===== src/rtl/mem_ctrl_pkg.sv =====
// Shared opcodes, FSM encoding and byte-enable patterns for mem_access_ctrl.
// Alignment helper is used only when MEM_ALIGN_EXC_EN is defined.
package mem_ctrl_pkg;

    localparam logic [5:0] OP_LB  = 6'b100000;
    localparam logic [5:0] OP_LH  = 6'b100001;
    localparam logic [5:0] OP_LW  = 6'b100011;
    localparam logic [5:0] OP_LBU = 6'b100100;
    localparam logic [5:0] OP_LHU = 6'b100101;
    localparam logic [5:0] OP_SB  = 6'b101000;
    localparam logic [5:0] OP_SH  = 6'b101001;
    localparam logic [5:0] OP_SW  = 6'b101011;

    typedef enum logic [1:0] {
        ST_IDLE = 2'd0,
        ST_REQ  = 2'd1,
        ST_DONE = 2'd2
    } state_t;

    localparam logic [3:0] BE_NONE = 4'b0000;
    localparam logic [3:0] BE_B0   = 4'b0001;
    localparam logic [3:0] BE_B1   = 4'b0010;
    localparam logic [3:0] BE_B2   = 4'b0100;
    localparam logic [3:0] BE_B3   = 4'b1000;
    localparam logic [3:0] BE_H_LO = 4'b0011;
    localparam logic [3:0] BE_H_HI = 4'b1100;
    localparam logic [3:0] BE_WORD = 4'b1111;

    function automatic logic is_load(input logic [5:0] op);
        return op inside {OP_LB, OP_LH, OP_LW, OP_LBU, OP_LHU};
    endfunction

    function automatic logic is_store(input logic [5:0] op);
        return op inside {OP_SB, OP_SH, OP_SW};
    endfunction

    function automatic logic [3:0] byte_en(input logic [5:0] op,
                                           input logic [1:0] a);
        logic [3:0] be;
        be = BE_NONE;
        unique case (op)
            OP_SB: begin
                unique case (a)
                    2'd0: be = BE_B0;
                    2'd1: be = BE_B1;
                    2'd2: be = BE_B2;
                    default: be = BE_B3;
                endcase
            end
            OP_SH:   be = a[1] ? BE_H_HI : BE_H_LO;
            OP_SW:   be = BE_WORD;
            default: be = BE_NONE;
        endcase
        return be;
    endfunction

    function automatic logic [31:0] store_data(input logic [5:0] op,
                                               input logic [31:0] wd);
        logic [31:0] d;
        d = 32'h0;
        unique case (op)
            OP_SB:   d = {4{wd[7:0]}};
            OP_SH:   d = {2{wd[15:0]}};
            OP_SW:   d = wd;
            default: d = 32'h0;
        endcase
        return d;
    endfunction

    function automatic logic misaligned(input logic [5:0] op,
                                        input logic [1:0] a);
        logic m;
        m = 1'b0;
        unique case (op)
            OP_LH, OP_LHU, OP_SH: m = a[0];
            OP_LW, OP_SW:         m = |a;
            default:              m = 1'b0;
        endcase
        return m;
    endfunction

endpackage


===== src/rtl/load_ext.sv =====
// Load lane select and sign/zero extension; purely combinational.
module load_ext
    import mem_ctrl_pkg::*;
(
    input  logic [5:0]  opcode,
    input  logic [1:0]  addr,
    input  logic [31:0] rdata,
    output logic [31:0] data
);

    logic [7:0]  b;
    logic [15:0] h;

    always_comb begin
        b    = rdata[{addr, 3'b000} +: 8];
        h    = addr[1] ? rdata[31:16] : rdata[15:0];
        data = rdata;
        unique case (opcode)
            OP_LB:   data = {{24{b[7]}}, b};
            OP_LBU:  data = {24'h0, b};
            OP_LH:   data = {{16{h[15]}}, h};
            OP_LHU:  data = {16'h0, h};
            default: data = rdata;
        endcase
    end

endmodule


===== src/rtl/mem_access_ctrl.sv =====
// M-stage data-memory access controller: IDLE -> REQ -> DONE handshake.
// Define MEM_ALIGN_EXC_EN to trap misaligned ops on Addr_Exc instead of issuing them.
module mem_access_ctrl
    import mem_ctrl_pkg::*;
(
    input  logic        clk,
    input  logic        reset,
    input  logic [31:0] Instr_M,
    input  logic [31:0] ALU_Out_M,
    input  logic [31:0] WriteData_M,
    input  logic [31:0] Mem_RData,
    input  logic        Mem_Ack,
    output logic        Stall_M,
    output logic        Mem_Req,
    output logic        Mem_WE,
    output logic [31:0] Mem_Addr,
    output logic [3:0]  Mem_BE,
    output logic [31:0] Mem_WData,
    output logic [31:0] Load_Data_W,
    output logic        Load_Valid
`ifdef MEM_ALIGN_EXC_EN
    ,
    output logic        Addr_Exc
`endif
);

    state_t      state;
    logic [5:0]  op;
    logic [5:0]  op_q;
    logic [1:0]  addr_lo_q;
    logic        mem_op;
    logic        mis;
    logic [31:0] ext_data;
    logic        unused_bits;

    assign op          = Instr_M[31:26];
    assign mem_op      = is_load(op) | is_store(op);
    assign unused_bits = ^Instr_M[25:0];

`ifdef MEM_ALIGN_EXC_EN
    assign mis = mem_op & misaligned(op, ALU_Out_M[1:0]);
`else
    assign mis = 1'b0;
`endif

    // DONE releases the pipeline so the op is not reissued.
    assign Stall_M = mem_op & ~mis & (state != ST_DONE);

    load_ext u_load_ext (
        .opcode (op_q),
        .addr   (addr_lo_q),
        .rdata  (Mem_RData),
        .data   (ext_data)
    );

    always_ff @(posedge clk) begin
        if (reset) begin
            state       <= ST_IDLE;
            op_q        <= 6'h0;
            addr_lo_q   <= 2'b00;
            Mem_Req     <= 1'b0;
            Mem_WE      <= 1'b0;
            Mem_Addr    <= 32'h0;
            Mem_BE      <= BE_NONE;
            Mem_WData   <= 32'h0;
            Load_Data_W <= 32'h0;
            Load_Valid  <= 1'b0;
`ifdef MEM_ALIGN_EXC_EN
            Addr_Exc    <= 1'b0;
`endif
        end else begin
            Load_Valid <= 1'b0;
`ifdef MEM_ALIGN_EXC_EN
            Addr_Exc   <= mis;
`endif
            unique case (state)
                ST_IDLE: begin
                    if (mem_op && !mis) begin
                        op_q      <= op;
                        addr_lo_q <= ALU_Out_M[1:0];
                        Mem_Addr  <= {ALU_Out_M[31:2], 2'b00};
                        Mem_BE    <= byte_en(op, ALU_Out_M[1:0]);
                        Mem_WData <= store_data(op, WriteData_M);
                        Mem_WE    <= is_store(op);
                        Mem_Req   <= 1'b1;
                        state     <= ST_REQ;
                    end
                end
                ST_REQ: begin
                    if (Mem_Ack) begin
                        Mem_Req <= 1'b0;
                        Mem_WE  <= 1'b0;
                        if (is_load(op_q)) begin
                            Load_Data_W <= ext_data;
                            Load_Valid  <= 1'b1;
                        end
                        state <= ST_DONE;
                    end
                end
                ST_DONE: state <= ST_IDLE;
                default: state <= ST_IDLE;
            endcase
        end
    end

endmodule


===== config.mk =====
export PLATFORM = ihp-sg13g2
export DESIGN_NAME = mem_access_ctrl
export DESIGN_NICKNAME = d
export VERILOG_FILES = /design/src/rtl/mem_ctrl_pkg.sv /design/src/rtl/load_ext.sv /design/src/rtl/mem_access_ctrl.sv
export SDC_FILE = /design/constraint.sdc
export NUM_CORES = 1
export LEC_CHECK = 0
export BUFFER_PORTS_ARGS = -buffer_cell sg13g2_buf_1
export CAP_MARGIN = 20
export CORE_ASPECT_RATIO = 2
export CORE_UTILIZATION = 45
export CTS_BUF_LIST = sg13g2_buf_2 sg13g2_buf_4 sg13g2_buf_8
export CTS_CLUSTER_SIZE = 6
export DETAILED_ROUTE_END_ITERATION = 10
export PLACE_DENSITY = 0.83
export SETUP_SLACK_MARGIN = 0.1
export SLEW_MARGIN = 10
export SYNTH_ARGS = -nofsm -noshare
export SYNTH_HDL_FRONTEND = slang
export SYNTH_SLANG_ARGS = --single-unit

===== constraint.sdc =====
create_clock -name clk -period 1.3 [get_ports clk]
set_input_delay 0.195 -clock clk [delete_from_list [all_inputs] [get_ports clk]]
set_output_delay 0.195 -clock clk [all_outputs]
set_load 0.1 [all_outputs]

Yosys cells after proc, flatten, opt, wreduce, memory -nomap -nowiden --
Cells that the tools add are included.
Word-level totals: flip-flop bits (word level) 111, output and inout bits 104, word-level logic and storage cells 60
Cells by class: eq/ne operators 19, shifts and indexed selects 1, mux-type cells 15, bitwise logic cells 4, reduce and logical (&&, ||, !) cells 11
Operators with widths (count):
- $pmux W32 S4 | 1
- $pmux W32 S3 | 1
- $eq A6 B6 Y1 const B | 13
- $shiftx A32 B6 Y8 | 1
- $pmux W4 S3 | 2
- $mux W16 | 1
- $reduce_bool A5 Y1 | 2
- $ne A2 B2 Y1 const B | 3
- $reduce_and A3 Y1 | 2
- $eq A2 B1 Y1 const B | 2
- $logic_not A2 Y1 | 2
- $mux W1 | 4
- $mux W2 | 2
- $mux W4 | 1
- $pmux W1 S2 | 2
- $pmux W2 S2 | 1
- $reduce_and A2 Y1 | 2
- $reduce_bool A3 Y1 | 1
- $reduce_or A3 Y1 | 1
- $eq A2 B2 Y1 const B | 1
- $not A1 Y1 | 2
- $reduce_bool A2 Y1 | 1
- $and A1 B1 Y1 | 1
- $or A1 B1 Y1 | 1

Longest topological paths before layout --
Gate-level depths: netlist (run 1).
depth in word-level cells 5, mapped depth 9, mapped depth without buffers 5

Cells and area by module --
Synthesis (run 1) repeated with hierarchy kept, for this count alone.
Unflattened totals: cells, all modules 678, area, all modules 10955.1 um2
By module, submodules not included:
- mem_access_ctrl | times used 1, cells an instance 573, area an instance 9823.2 um2
- load_ext | times used 1, cells an instance 105, area an instance 1131.9 um2

Worst setup path after synthesis (run 1) --
Ideal clock, no wire load.
path type input port to output port, from input port Instr_M[26], to output port Stall_M, data arrival time 1.098 ns, data required time 1.105 ns, setup slack 0.007 ns, stages on the path 4, buffers on the path 1, path through buf_8 -> nor2b_1 -> o21ai_1 -> a21oi_1
Between the ends: cells in the longest elaborated chain, start to end 4
Ends and longest elaborated chain:
- from (decl) | RTL line mem_access_ctrl.sv:8 | input logic [31:0] Instr_M,
- $eq A6 B6 Y1, on equally long branches | RTL line mem_ctrl_pkg.sv:30, mem_ctrl_pkg.sv:34
- $reduce_bool A5 Y1 or $reduce_bool A3 Y1 (tied branches) | RTL line mem_ctrl_pkg.sv:30, mem_ctrl_pkg.sv:34
- $or A1 B1 Y1 * | RTL line mem_access_ctrl.sv:37 | assign mem_op = is_load(op) | is_store(op);
- $and A1 B1 Y1 * | RTL line mem_access_ctrl.sv:47 | assign Stall_M = mem_op & ~mis & (state != ST_DONE);
- to (decl) | RTL line mem_access_ctrl.sv:13 | output logic Stall_M,
Every way passes the cells marked *; elsewhere a longest branch is shown, timed or not.

Final worst setup path (run 1) --
from register op_q[0], to register Load_Data_W[19]
Between the ends: cells in the longest elaborated chain, start to end 3
Ends and longest elaborated chain:
- from (decl) | RTL line mem_access_ctrl.sv:29 | logic [5:0] op_q;
- from (signal assigned) | RTL line mem_access_ctrl.sv:79 | op_q <= op;
- $eq A6 B6 Y1, on equally long branches | RTL line mem_ctrl_pkg.sv:30, load_ext.sv:18
- $reduce_bool A5 Y1 | RTL line mem_ctrl_pkg.sv:30 | return op inside {OP_LB, OP_LH, OP_LW, OP_LBU, OP_LHU};
- $reduce_and A3 Y1 (no line)
- to (signal assigned) | RTL line mem_access_ctrl.sv:94 | Load_Data_W <= ext_data;
- to (decl) | RTL line mem_access_ctrl.sv:19 | output logic [31:0] Load_Data_W,
Parallel ways exist; a longest one is shown, timed or not. A chain may end at the register's enable or synchronous reset.

==> results of run 1 <==
## through the flow
step           util (%)  cell area, um2  power (mW)
5_1_grt           59.14           13460       7.669
2_1_floorplan         -           11290       5.453
4_1_cts           58.76           13370       7.477
3_3_place_gp      56.96           12960       5.679
6_report          59.14           13460       7.433
3_5_place_dp      56.96           12960       5.693
## Yosys cell counts (all sizes together)
cell | number | share of area, %
buf | 59 | 7.4
o21ai | 60 | 5.2
a21o | 1 | 0.12
and3 | 10 | 1.2
a221oi | 1 | 0.14
and2 | 15 | 1.3
nand2b | 7 | 0.61
a22oi | 9 | 0.93
nand3b | 3 | 0.36
mux2 | 29 | 5.0
inv | 7 | 0.36
nand2 | 117 | 8.1
nor2b | 12 | 1.1
nor3 | 22 | 2.0
a21oi | 121 | 11
or3 | 3 | 0.36
tiehi | 1 | 0.069
nor2 | 18 | 1.3
or4 | 4 | 0.55
nand3 | 11 | 0.95
dfrbpq | 111 | 52
tielo | 1 | 0.069
## worst max-delay path, stage by stage (launching register included)
cell      delay (ns)
dfrbpq_1        0.25
or3_1           0.12
nand3_1         0.09
a221oi_1        0.15
buf_2           0.15
buf_4           0.13
a21oi_1         0.05
a21oi_1         0.10
## power by group through the flow
stage / Sequential [mW] / Combinational, mW / Clock (mW)
after CTS: 4.78 / 0.868 / 1.83
after floorplan: 5.12 / 0.338 / 0
after detailed placement: 4.83 / 0.865 / 0
final: 4.78 / 0.876 / 1.78
after global placement: 4.82 / 0.854 / 0
after global routing: 4.78 / 0.940 / 1.95
## cell families (layout without fill, tap and decap cells)
family	Yosys count	in the layout	share of synthesized area, %
simple gates	222	222	17.85
flops	111	111	51.90
mux	29	29	5.022
compound gates	192	192	17.28
other cells	2	113	0.1385
buf+inv	66	330	7.810
## state kept, by name, summed over array words and instances, names as in the netlist, 2 cells and up
| register | flops |
|---|---|
| state | 2 |
| addr_lo_q | 2 |
| op_q | 6 |
| Load_Data_W | 32 |
| Mem_WData | 32 |
| Mem_Addr | 30 |
| Mem_BE | 4 |
## metal layers
metal	GRT usage [%]	wire [um]	vias to the layer above
Metal1	-	-	2854
Metal2	24.53	13140	2358
Metal3	14.44	11240	167
Metal4	0.8913	1363	2
Metal5	0	9	-
## worst min-delay path by stage
| stage | start | to | slack, ns |
|---|---|---|---|
| after floorplan | op_q[4]$_SDFFE_PP0P_ | op_q[4]$_SDFFE_PP0P_ | 0.26 |
| after global placement | op_q[4]$_SDFFE_PP0P_ | op_q[4]$_SDFFE_PP0P_ | 0.27 |
| after detailed placement | op_q[4]$_SDFFE_PP0P_ | op_q[4]$_SDFFE_PP0P_ | 0.27 |
| after CTS | ALU_Out_M[30] | Mem_Addr[30]$_SDFFE_PP0P_ | 0.11 |
| after global routing | ALU_Out_M[8] | Mem_Addr[8]$_SDFFE_PP0P_ | 0.09 |
| final | ALU_Out_M[5] | Mem_Addr[5]$_SDFFE_PP0P_ | 0.12 |
## area by class of cell
cell class | instances | area (um2) | share of cell area (%)
inverter | 7 | 38.10 | 0.2831
clock buffer | 17 | 401.0 | 2.979
sequential | 111 | 5441 | 40.43
timing repair buffer | 305 | 2513 | 18.67
tie | 113 | 820.1 | 6.093
clock inverter | 1 | 5.443 | 0.04044
multi-input combinational | 443 | 4240 | 31.50
## repair_timing
action,in CTS,in global routing
setup buffers,0,5
endpoints found under the setup margin,3,27
resized for setup,2,11
hold buffers,0,0
pin swaps,0,3
==> reports/qor.yml, run 1 <==
timing:
  period_needed_ns: 1.157
  fin_ws_ns: 0.1430
  maxSlewViolCount: 0
  rsz0062_at_grt: "yes"
  hold_viol_final: 0
  fin_skew_ns: 0.007637
  slew_headroom_pct: 81.85
  drv_fanout: 1
  whs_ns: 0.1239
  fin_setup_tns_ns: 0
  max_freq_ghz: 0.8643
  worstMarginPinSlew_ns: 0.4552
  period_share_pct: 89.00
  setup_viol: 0
clocking:
  cts_tree: "built"
  htree_levels: 4
  clock_latency_ns: 0.24
  cts.sinks: 111
  cts_buffers: 17
  cts_buffer_depth: 2
  path_clk_slew_ns: 0.03
  clock-root-buffer: "buf_8"
worst_setup_path:
  critical_path.endpoint: "Load_Data_W[19]$_SDFFE_PP0P_"
  worst-path-max-fanout: 8
  arrival_ns: 1.26
  crit_type: "flop to flop"
  timing.rr.end: "Load_Data_W[19]$_SDFFE_PP0P_"
  rr_worst_depth: 7
  r2r-start: "op_q[0]$_SDFFE_PP0P_"
  endpoint_kind: "flop"
  crit_required_ns: 1.40
  start_kind: "flop"
  r2r_slack_ns: 0.14
  crit_path_start: "op_q[0]$_SDFFE_PP0P_"
hold_path:
  hp-class: "primary input to flop"
  hold_depth: 3
die:
  dieArea_um2: 35840
  rows: 56
  die_y_um: 250.8
  initial_utilization_pct: 46.04
  core_area_um2: 22760
  io_pins: 235
  taps: 0
  fp.dieW_um: 142.9
place:
  dp_cells: 974
  pre_cts_slack_ns: 0.02368
  io_buffers: 206
  dp_hpwl_um: 21510
  routabilityCongestion: 0.5724
power_and_ir_drop:
  p_per_area_nw_per_um2: 552.3
  p_comb_share_pct: 11.8
  p_sw_mw: 1.490
  clkPwrFrac_pct: 23.9
  p_int_mw: 5.943
  leakage_nw: 633.3
  ir_drop_uv: 6824
  p_seq_share_pct: 64.3
  switching_share_pct: 20.04
cells_and_area:
  nets: 1129
  final_common_cell: "buf_1"
  n_fill_cell: 1279
  antenna_cells: 0
  mostFrequentLayoutCells: "buf_1, nand2_1, tiehi, a21oi_1, dfrbpq_1"
  layout.cells.non_filler: 997
  syn_to_final_growth_pct: 28.45
  drive_gt1_share_pct: 7.823
detailed_routing:
  drt_iter0_markers: 419
  vias: 5381
  dr.pass1.iters: 5
  wl_per_cell_um: 25.83
  ant_nets: 0
  via_per_inst: 5.397
  route.detailed.drc: 0
  drt_wl_total_um: 25750
yosys:
  synth.distinct_cells: 29
  syn_inst: 622
  netlist_area_um2: 10480
  postSynthAreaPerCell_um2: 16.85
  yosysWarningCount: 1
  synth_seq_area_share_pct: 51.90
  synth-seq-cells: 111
grt:
  grt_pass1_wl_um: 38230
  grt_max_degree: 17
  first_global_vias: 5528
  gr-usage-all-layers_pct: 9.700
  antenna_found_initial: 0
  overflow: 0
status:
  failed_checks: "fanout limit"
  status: "complete, but fails checks"
job:
  cap_violations: 0
No activity file was read; power rests on OpenSTA's default activity.
==> inputs of run 2 (changes only) <==
Settings changed: ABC_AREA from default to 1, CORE_MARGIN from default to 20, PLACE_DENSITY 0.83 to 0.81.
==> run 2 against run 1 <==
Effect of this change: the flow still finishes with violations (fanout limit); via count is 20% higher; routed wire length is 6.5% higher; synthesized cell count is 43% higher; fmax is 3.5% higher; hold slack better by 0.056 ns; critical path type unchanged; critical endpoint is now Load_Data_W[0]$_SDFFE_PP0P_; largest power group unchanged; highest routed layer is now Metal4.
==> reports/qor.yml, run 2 <==
status:
  status: "complete, but fails checks"
  failed_checks: "fanout limit"
cells_and_area:
  syn_to_final_growth_pct: 27.89
  nets: 1410
  final_common_cell: "buf_1"
  reg_top3: "Load_Data_W: 32 flops, Mem_WData: 32 flops, Mem_Addr: 30 flops"
  n_fill_cell: 1508
  drive_gt1_share_pct: 8.764
  layout.cells.non_filler: 1278
  antenna_cells: 0
  mostFrequentLayoutCells: "buf_1, nand2_1, nor2_1"
timing:
  slew_headroom_pct: 81.37
  max_freq_ghz: 0.8941
  period_needed_ns: 1.118
  hold_viol_final: 0
  worstMarginPinSlew_ns: 0.4670
  maxSlewViolCount: 0
  rsz0062_at_grt: "no"
  drv_fanout: 1
  setup_viol: 0
  period_share_pct: 86.03
  fin_skew_ns: 0.006240
detailed_routing:
  route.detailed.drc: 0
  via_per_inst: 5.070
  wl_per_cell_um: 21.45
  vias: 6479
  drt_iter0_markers: 380
  drt_wl_total_um: 27410
  ant_nets: 0
  dr.pass1.iters: 4
die:
  taps: 0
  core_area_um2: 25260
  dieArea_um2: 41090
  rows: 59
  fp.dieW_um: 153.7
  die_y_um: 267.4
  initial_utilization_pct: 46.04
  io_pins: 235
yosys:
  yosysTopAreaCellShare_pct: 46.75
  synth_top_area_cell: "dfrbpq_1"
  yosysWarningCount: 1
  synth_seq_area_share_pct: 46.75
  synth.distinct_cells: 27
  synth.most_common_cell: "nand2_1"
  synth_top_flop_cell: "dfrbpq_1"
  synth-seq-cells: 111
  postSynthAreaPerCell_um2: 13.11
  yosys-top-cells-area: "dfrbpq_1, nand2_1, nor2_1"
  netlist_top_cells_count: "nand2_1, nor2_1, dfrbpq_1"
  netlist_area_um2: 11630
  syn_inst: 887
grt:
  overflow: 0
  grt_max_degree: 17
  gr-usage-all-layers_pct: 9.008
  antenna_found_initial: 0
  grt_pass1_wl_um: 41660
  first_global_vias: 6214
clocking:
  clock_latency_ns: 0.23
  clock-root-buffer: "buf_8"
  cts_tree: "built"
  cts.sinks: 111
  htree_levels: 4
  cts_buffer_depth: 2
  path_clk_slew_ns: 0.03
  cts_buffers: 17
worst_setup_path:
  worst-path-max-fanout: 8
  cpPeakStageDelay_ns: 0.20
  crit_required_ns: 1.42
  crit_type: "flop to flop"
  arrival_ns: 1.23
  crit_slowest_cell: "dfrbpq_2"
  start_kind: "flop"
  crit_chain: "inv_2 -> nand3_1 -> nor2_2 -> nand2_2 -> inv_4 -> buf_8 -> buf_4 -> buf_8 -> nand2_1 -> nor2_1 -> nor2_1"
  endpoint_kind: "flop"
place:
  dp_hpwl_um: 23260
  routabilityCongestion: 0.5888
  io_buffers: 206
  dp_cells: 1252
hold_path:
  hp-class: "primary input to flop"
power_and_ir_drop:
  clkPwrFrac_pct: 22.6
  p_seq_share_pct: 62.3
  p_int_mw: 6.060
  p_per_area_nw_per_um2: 523.9
  p_sw_mw: 1.733
  p_comb_share_pct: 15.1
  leakage_nw: 696.8
  switching_share_pct: 22.24
  ir_drop_uv: 7735
  power.total_mw: 7.793
job:
  cap_violations: 0
## run 2: cell count changes after synthesis, sizes merged, moves of 29 or more
cell,delta
inv,+84
nand2,+149
a21oi,-112
nor2,+170
mux2,-29
nand3,+59
## run 2: worst paths after layout
path                                           startpoint                           to  slack (ns)  cells past startpoint
worst min register to register  Mem_Addr[10]$_SDFFE_PP0P_    Mem_Addr[10]$_SDFFE_PP0P_        0.31                      2
worst max register to register      state[1]$_SDFFE_PP0P_  Load_Data_W[0]$_SDFFE_PP0P_        0.18                     11
worst min-delay path                        ALU_Out_M[17]    Mem_Addr[17]$_SDFFE_PP0P_        0.18                      5
worst max-delay path                state[1]$_SDFFE_PP0P_  Load_Data_W[0]$_SDFFE_PP0P_        0.18                     11
## run 2: repair_timing
action                                  in CTS  in global routing
hold buffers                                 0                  0
setup buffers                                3                  5
resized for setup                            5                 30
endpoints found under the setup margin      27                 36
pin swaps                                    2                  2
## run 2: through the flow
stage | hold WS [ns] | setup WS, ns | area [um2] | utilization [%] | setup TNS [ns]
floorplan | 0.2680 | 0.1694 | 12440 | - | 0
detailed placement | 0.2957 | -0.1822 | 14290 | 56.55 | -2.400
global route | 0.1366 | 0.08094 | 14880 | 58.88 | 0
CTS | 0.1473 | 0.08276 | 14730 | 58.32 | 0
global placement | 0.2785 | -0.006864 | 14260 | 56.46 | -0.01340
finish | 0.1802 | 0.1816 | 14880 | 58.88 | 0
## run 2: critical path, delay by kind of cell (launching register included)
kind / cells / cell delay [ns]
AND/OR/NAND/NOR: 6 / 0.44
buffers and inverters: 5 / 0.36
flip-flops: 1 / 0.20
## run 2: power by group through the flow
stage	clock network, mW	logic [mW]	registers (mW)
2_1_floorplan	0	0.444	5.33
3_3_place_gp	0	1.15	4.90
3_5_place_dp	0	1.16	4.90
4_1_cts	1.83	1.17	4.85
5_1_grt	1.94	1.27	4.86
6_report	1.76	1.18	4.85
## run 2: per-layer routing
metal / part of all wire [%] / wire (um) / global-route usage (%)
Metal5: 0 / 0 / 0
Metal4: 4.2 / 1145 / 0.3843
Metal3: 43 / 11780 / 13.10
Metal2: 53 / 14480 / 23.83
## run 2: cell type report
cell class	instances	area, um2	area share, %
sequential	111	5443	36.59
clock inverter	1	5.443	0.03659
tie	113	820.1	5.513
inverter	91	508.0	3.415
timing repair buffer	319	2649	17.81
multi-input combinational	626	5049	33.94
clock buffer	17	401.0	2.695
## run 2: cell families (layout without fill, tap and decap cells)
family / after synthesis / after routing / synth area share, %
simple gates: 562 / 562 / 37.66
buf+inv: 148 / 428 / 10.30
flops: 111 / 111 / 46.75
compound gates: 64 / 64 / 5.176
other cells: 2 / 113 / 0.1248
==> inputs of run 3 (changes only) <==
Settings changed: BUFFER_PORTS_ARGS -buffer_cell sg13g2_buf_1 to -buffer_cell sg13g2_buf_2.
==> run 3 against run 2 <==
Effect of this change: the run still ends with fanout limit unresolved; die area stayed put; power grew 1.4%; non-clock buffer count decreased by 7; sequential share of layout area shrank 1.1 points; first-iteration DRC count decreased by 4.7%; combinational power grew 7%; clock skew fell by 0.0029 ns; final area grew 3.0%; core utilization increased by 1.8 points; hold slack got worse by 0.036 ns; critical path depth stayed put; critical path type is now primary input to flop; critical endpoint is now Mem_WData[26]$_SDFFE_PP0P_; highest routed layer unchanged.
==> reports/qor.yml, run 3 (synthesized netlist as in run 2, its figures left out) <==
cells_and_area:
  reg_top3: "Load_Data_W: 32 flops, Mem_WData: 32 flops, Mem_Addr: 30 flops"
  antenna_cells: 0
  multi_input_area_um2: 5031
  drive_gt1_share_pct: 25.33
  final_common_cell: "nand2_1"
  fin_area_um2: 15330
  regArea_um2: 5440
  n_fill_cell: 1471
  syn_to_final_growth_pct: 31.79
  nets: 1403
  mostFrequentLayoutCells: "nand2_1, buf_2, nor2_1"
detailed_routing:
  drt_wl_total_um: 28170
  wl_per_cell_um: 22.16
  route.detailed.drc: 0
  route.metal4.wl_um: 1433
  via_per_inst: 5.083
  top_layer_used: "Metal4"
  wl_metal2_um: 14880
  drt_iter0_markers: 362
  dr.pass1.iters: 5
  wl_metal3_um: 11860
  vias: 6461
  ant_nets: 0
timing:
  max_freq_ghz: 0.8811
  maxSlewViolCount: 0
  fin_skew_ns: 0.003339
  period_share_pct: 87.30
  rsz0062_at_grt: "yes"
  drv_fanout: 1
  worstMarginPinSlew_ns: 0.2432
  whs_ns: 0.1444
  slew_headroom_pct: 90.30
  setup_viol: 0
  hold_viol_final: 0
  period_needed_ns: 1.135
grt:
  gr-usage-all-layers_pct: 9.246
  grt_pass1_wl_um: 42660
  antenna_found_initial: 0
  first_global_vias: 6293
  grt_max_degree: 17
  overflow: 0
worst_setup_path:
  crit_slowest_cell: "buf_1"
  crit_path_start: "Instr_M[28]"
  cpPeakStageDelay_ns: 0.16
  crit_required_ns: 1.41
  endpoint_kind: "flop"
  arrival_ns: 1.24
  cp.buffers_inverters: 5
  rr_worst_depth: 9
  crit_type: "primary input to flop"
  worst-path-max-fanout: 8
  r2r-start: "state[1]$_SDFFE_PP0P_"
  start_kind: "primary input"
  cp_top_family: "buffers and inverters"
  timing.rr.end: "Load_Data_W[10]$_SDFFE_PP0P_"
  crit_chain: "buf_2 -> inv_1 -> nand2_2 -> nor2_1 -> buf_4 -> buf_2 -> buf_1 -> nand3_1 -> nand3_1 -> nor2_2 -> nor2_1"
  r2r_slack_ns: 0.19
die:
  rows: 59
  initial_utilization_pct: 46.04
  dieArea_um2: 41090
  fp.dieW_um: 153.7
  io_pins: 235
  taps: 0
  core_area_um2: 25260
  die_y_um: 267.4
power_and_ir_drop:
  ir_drop_uv: 13670
  leakage_nw: 687.5
  p_per_area_nw_per_um2: 515.7
clocking:
  cts_buffers: 17
  cts_buffer_depth: 2
  cts.sinks: 111
  clock-root-buffer: "buf_8"
  htree_levels: 4
  cts_tree: "built"
  clock_latency_ns: 0.23
  path_clk_slew_ns: 0.03
place:
  dpl-instance-area_um2: 14700
  io_buffers: 206
  routabilityCongestion: 0.5847
  dp_hpwl_um: 23570
job:
  cap_violations: 0
hold_path:
  hold_depth: 2
  whs_endpoint: "state[0]$_SDFFE_PP0P_"
  min-delay-start: "reset"
  hp-class: "primary input to flop"
status:
  failed_checks: "fanout limit"
  status: "complete, but fails checks"
## run 3: cell types whose count changed in the layout (fill, tap and decap cells not counted), sizes merged
cell	before	now
buf	336	329
## run 3: power breakdown
group          internal [mW]  switching (mW)
registers               4.80          0.0496
clock network          0.957           0.833
logic                  0.376           0.884
## run 3: worst max-delay path by stage
| stage | to | slack (ns) | depth (start not counted) |
|---|---|---|---|
| 2_1_floorplan | Mem_WE$_SDFFE_PP0P_ | 0.17 | 11 |
| 3_3_place_gp | Mem_Addr[30]$_SDFFE_PP0P_ | 0.03 | 12 |
| 3_5_place_dp | Mem_WData[13]$_SDFFE_PP0P_ | -0.17 | 11 |
| 4_1_cts | Load_Data_W[19]$_SDFFE_PP0P_ | 0.09 | 10 |
| 5_1_grt | Load_Data_W[18]$_SDFFE_PP0P_ | 0.08 | 9 |
| 6_report | Mem_WData[26]$_SDFFE_PP0P_ | 0.17 | 11 |
## run 3: metrics by stage
stage                     setup TNS [ns]  instances  util (%)  total power [mW]  worst slack, ns
after detailed placement          -3.543       1247     58.17             6.138          -0.1686
after global placement                 0       1242     58.03             6.119          0.02949
after floorplan                        0        998         -             5.773           0.1694
after CTS                              0       1267     59.95             7.934          0.08825
final                                  0       1271     60.68             7.905           0.1651
after global routing                   0       1271     60.68             8.175          0.08324
## run 3: layout make-up
class	count	area share, %
Multi-Input combinational cell	626	32.82
Inverter	91	3.314
Clock inverter	1	0.03551
Sequential cell	111	35.48
Tie cell	113	5.350
Timing Repair Buffer	312	20.38
Clock buffer	17	2.616
## run 3: what timing repair did
| action | 4_1_cts | 5_1_grt |
|---|---|---|
| hold buffers | 0 | 0 |
| gates resized for setup | 10 | 30 |
| setup buffers | 2 | 4 |
| pin swaps | 1 | 9 |
| endpoints found under the setup margin | 33 | 56 |
## run 3: metal layers
layer   vias to the layer above  GRT usage [%]
Metal1                     3466              -
Metal2                     2780          24.41
Metal3                      215          13.40
Metal4                        0         0.4941
Metal5                        -              0
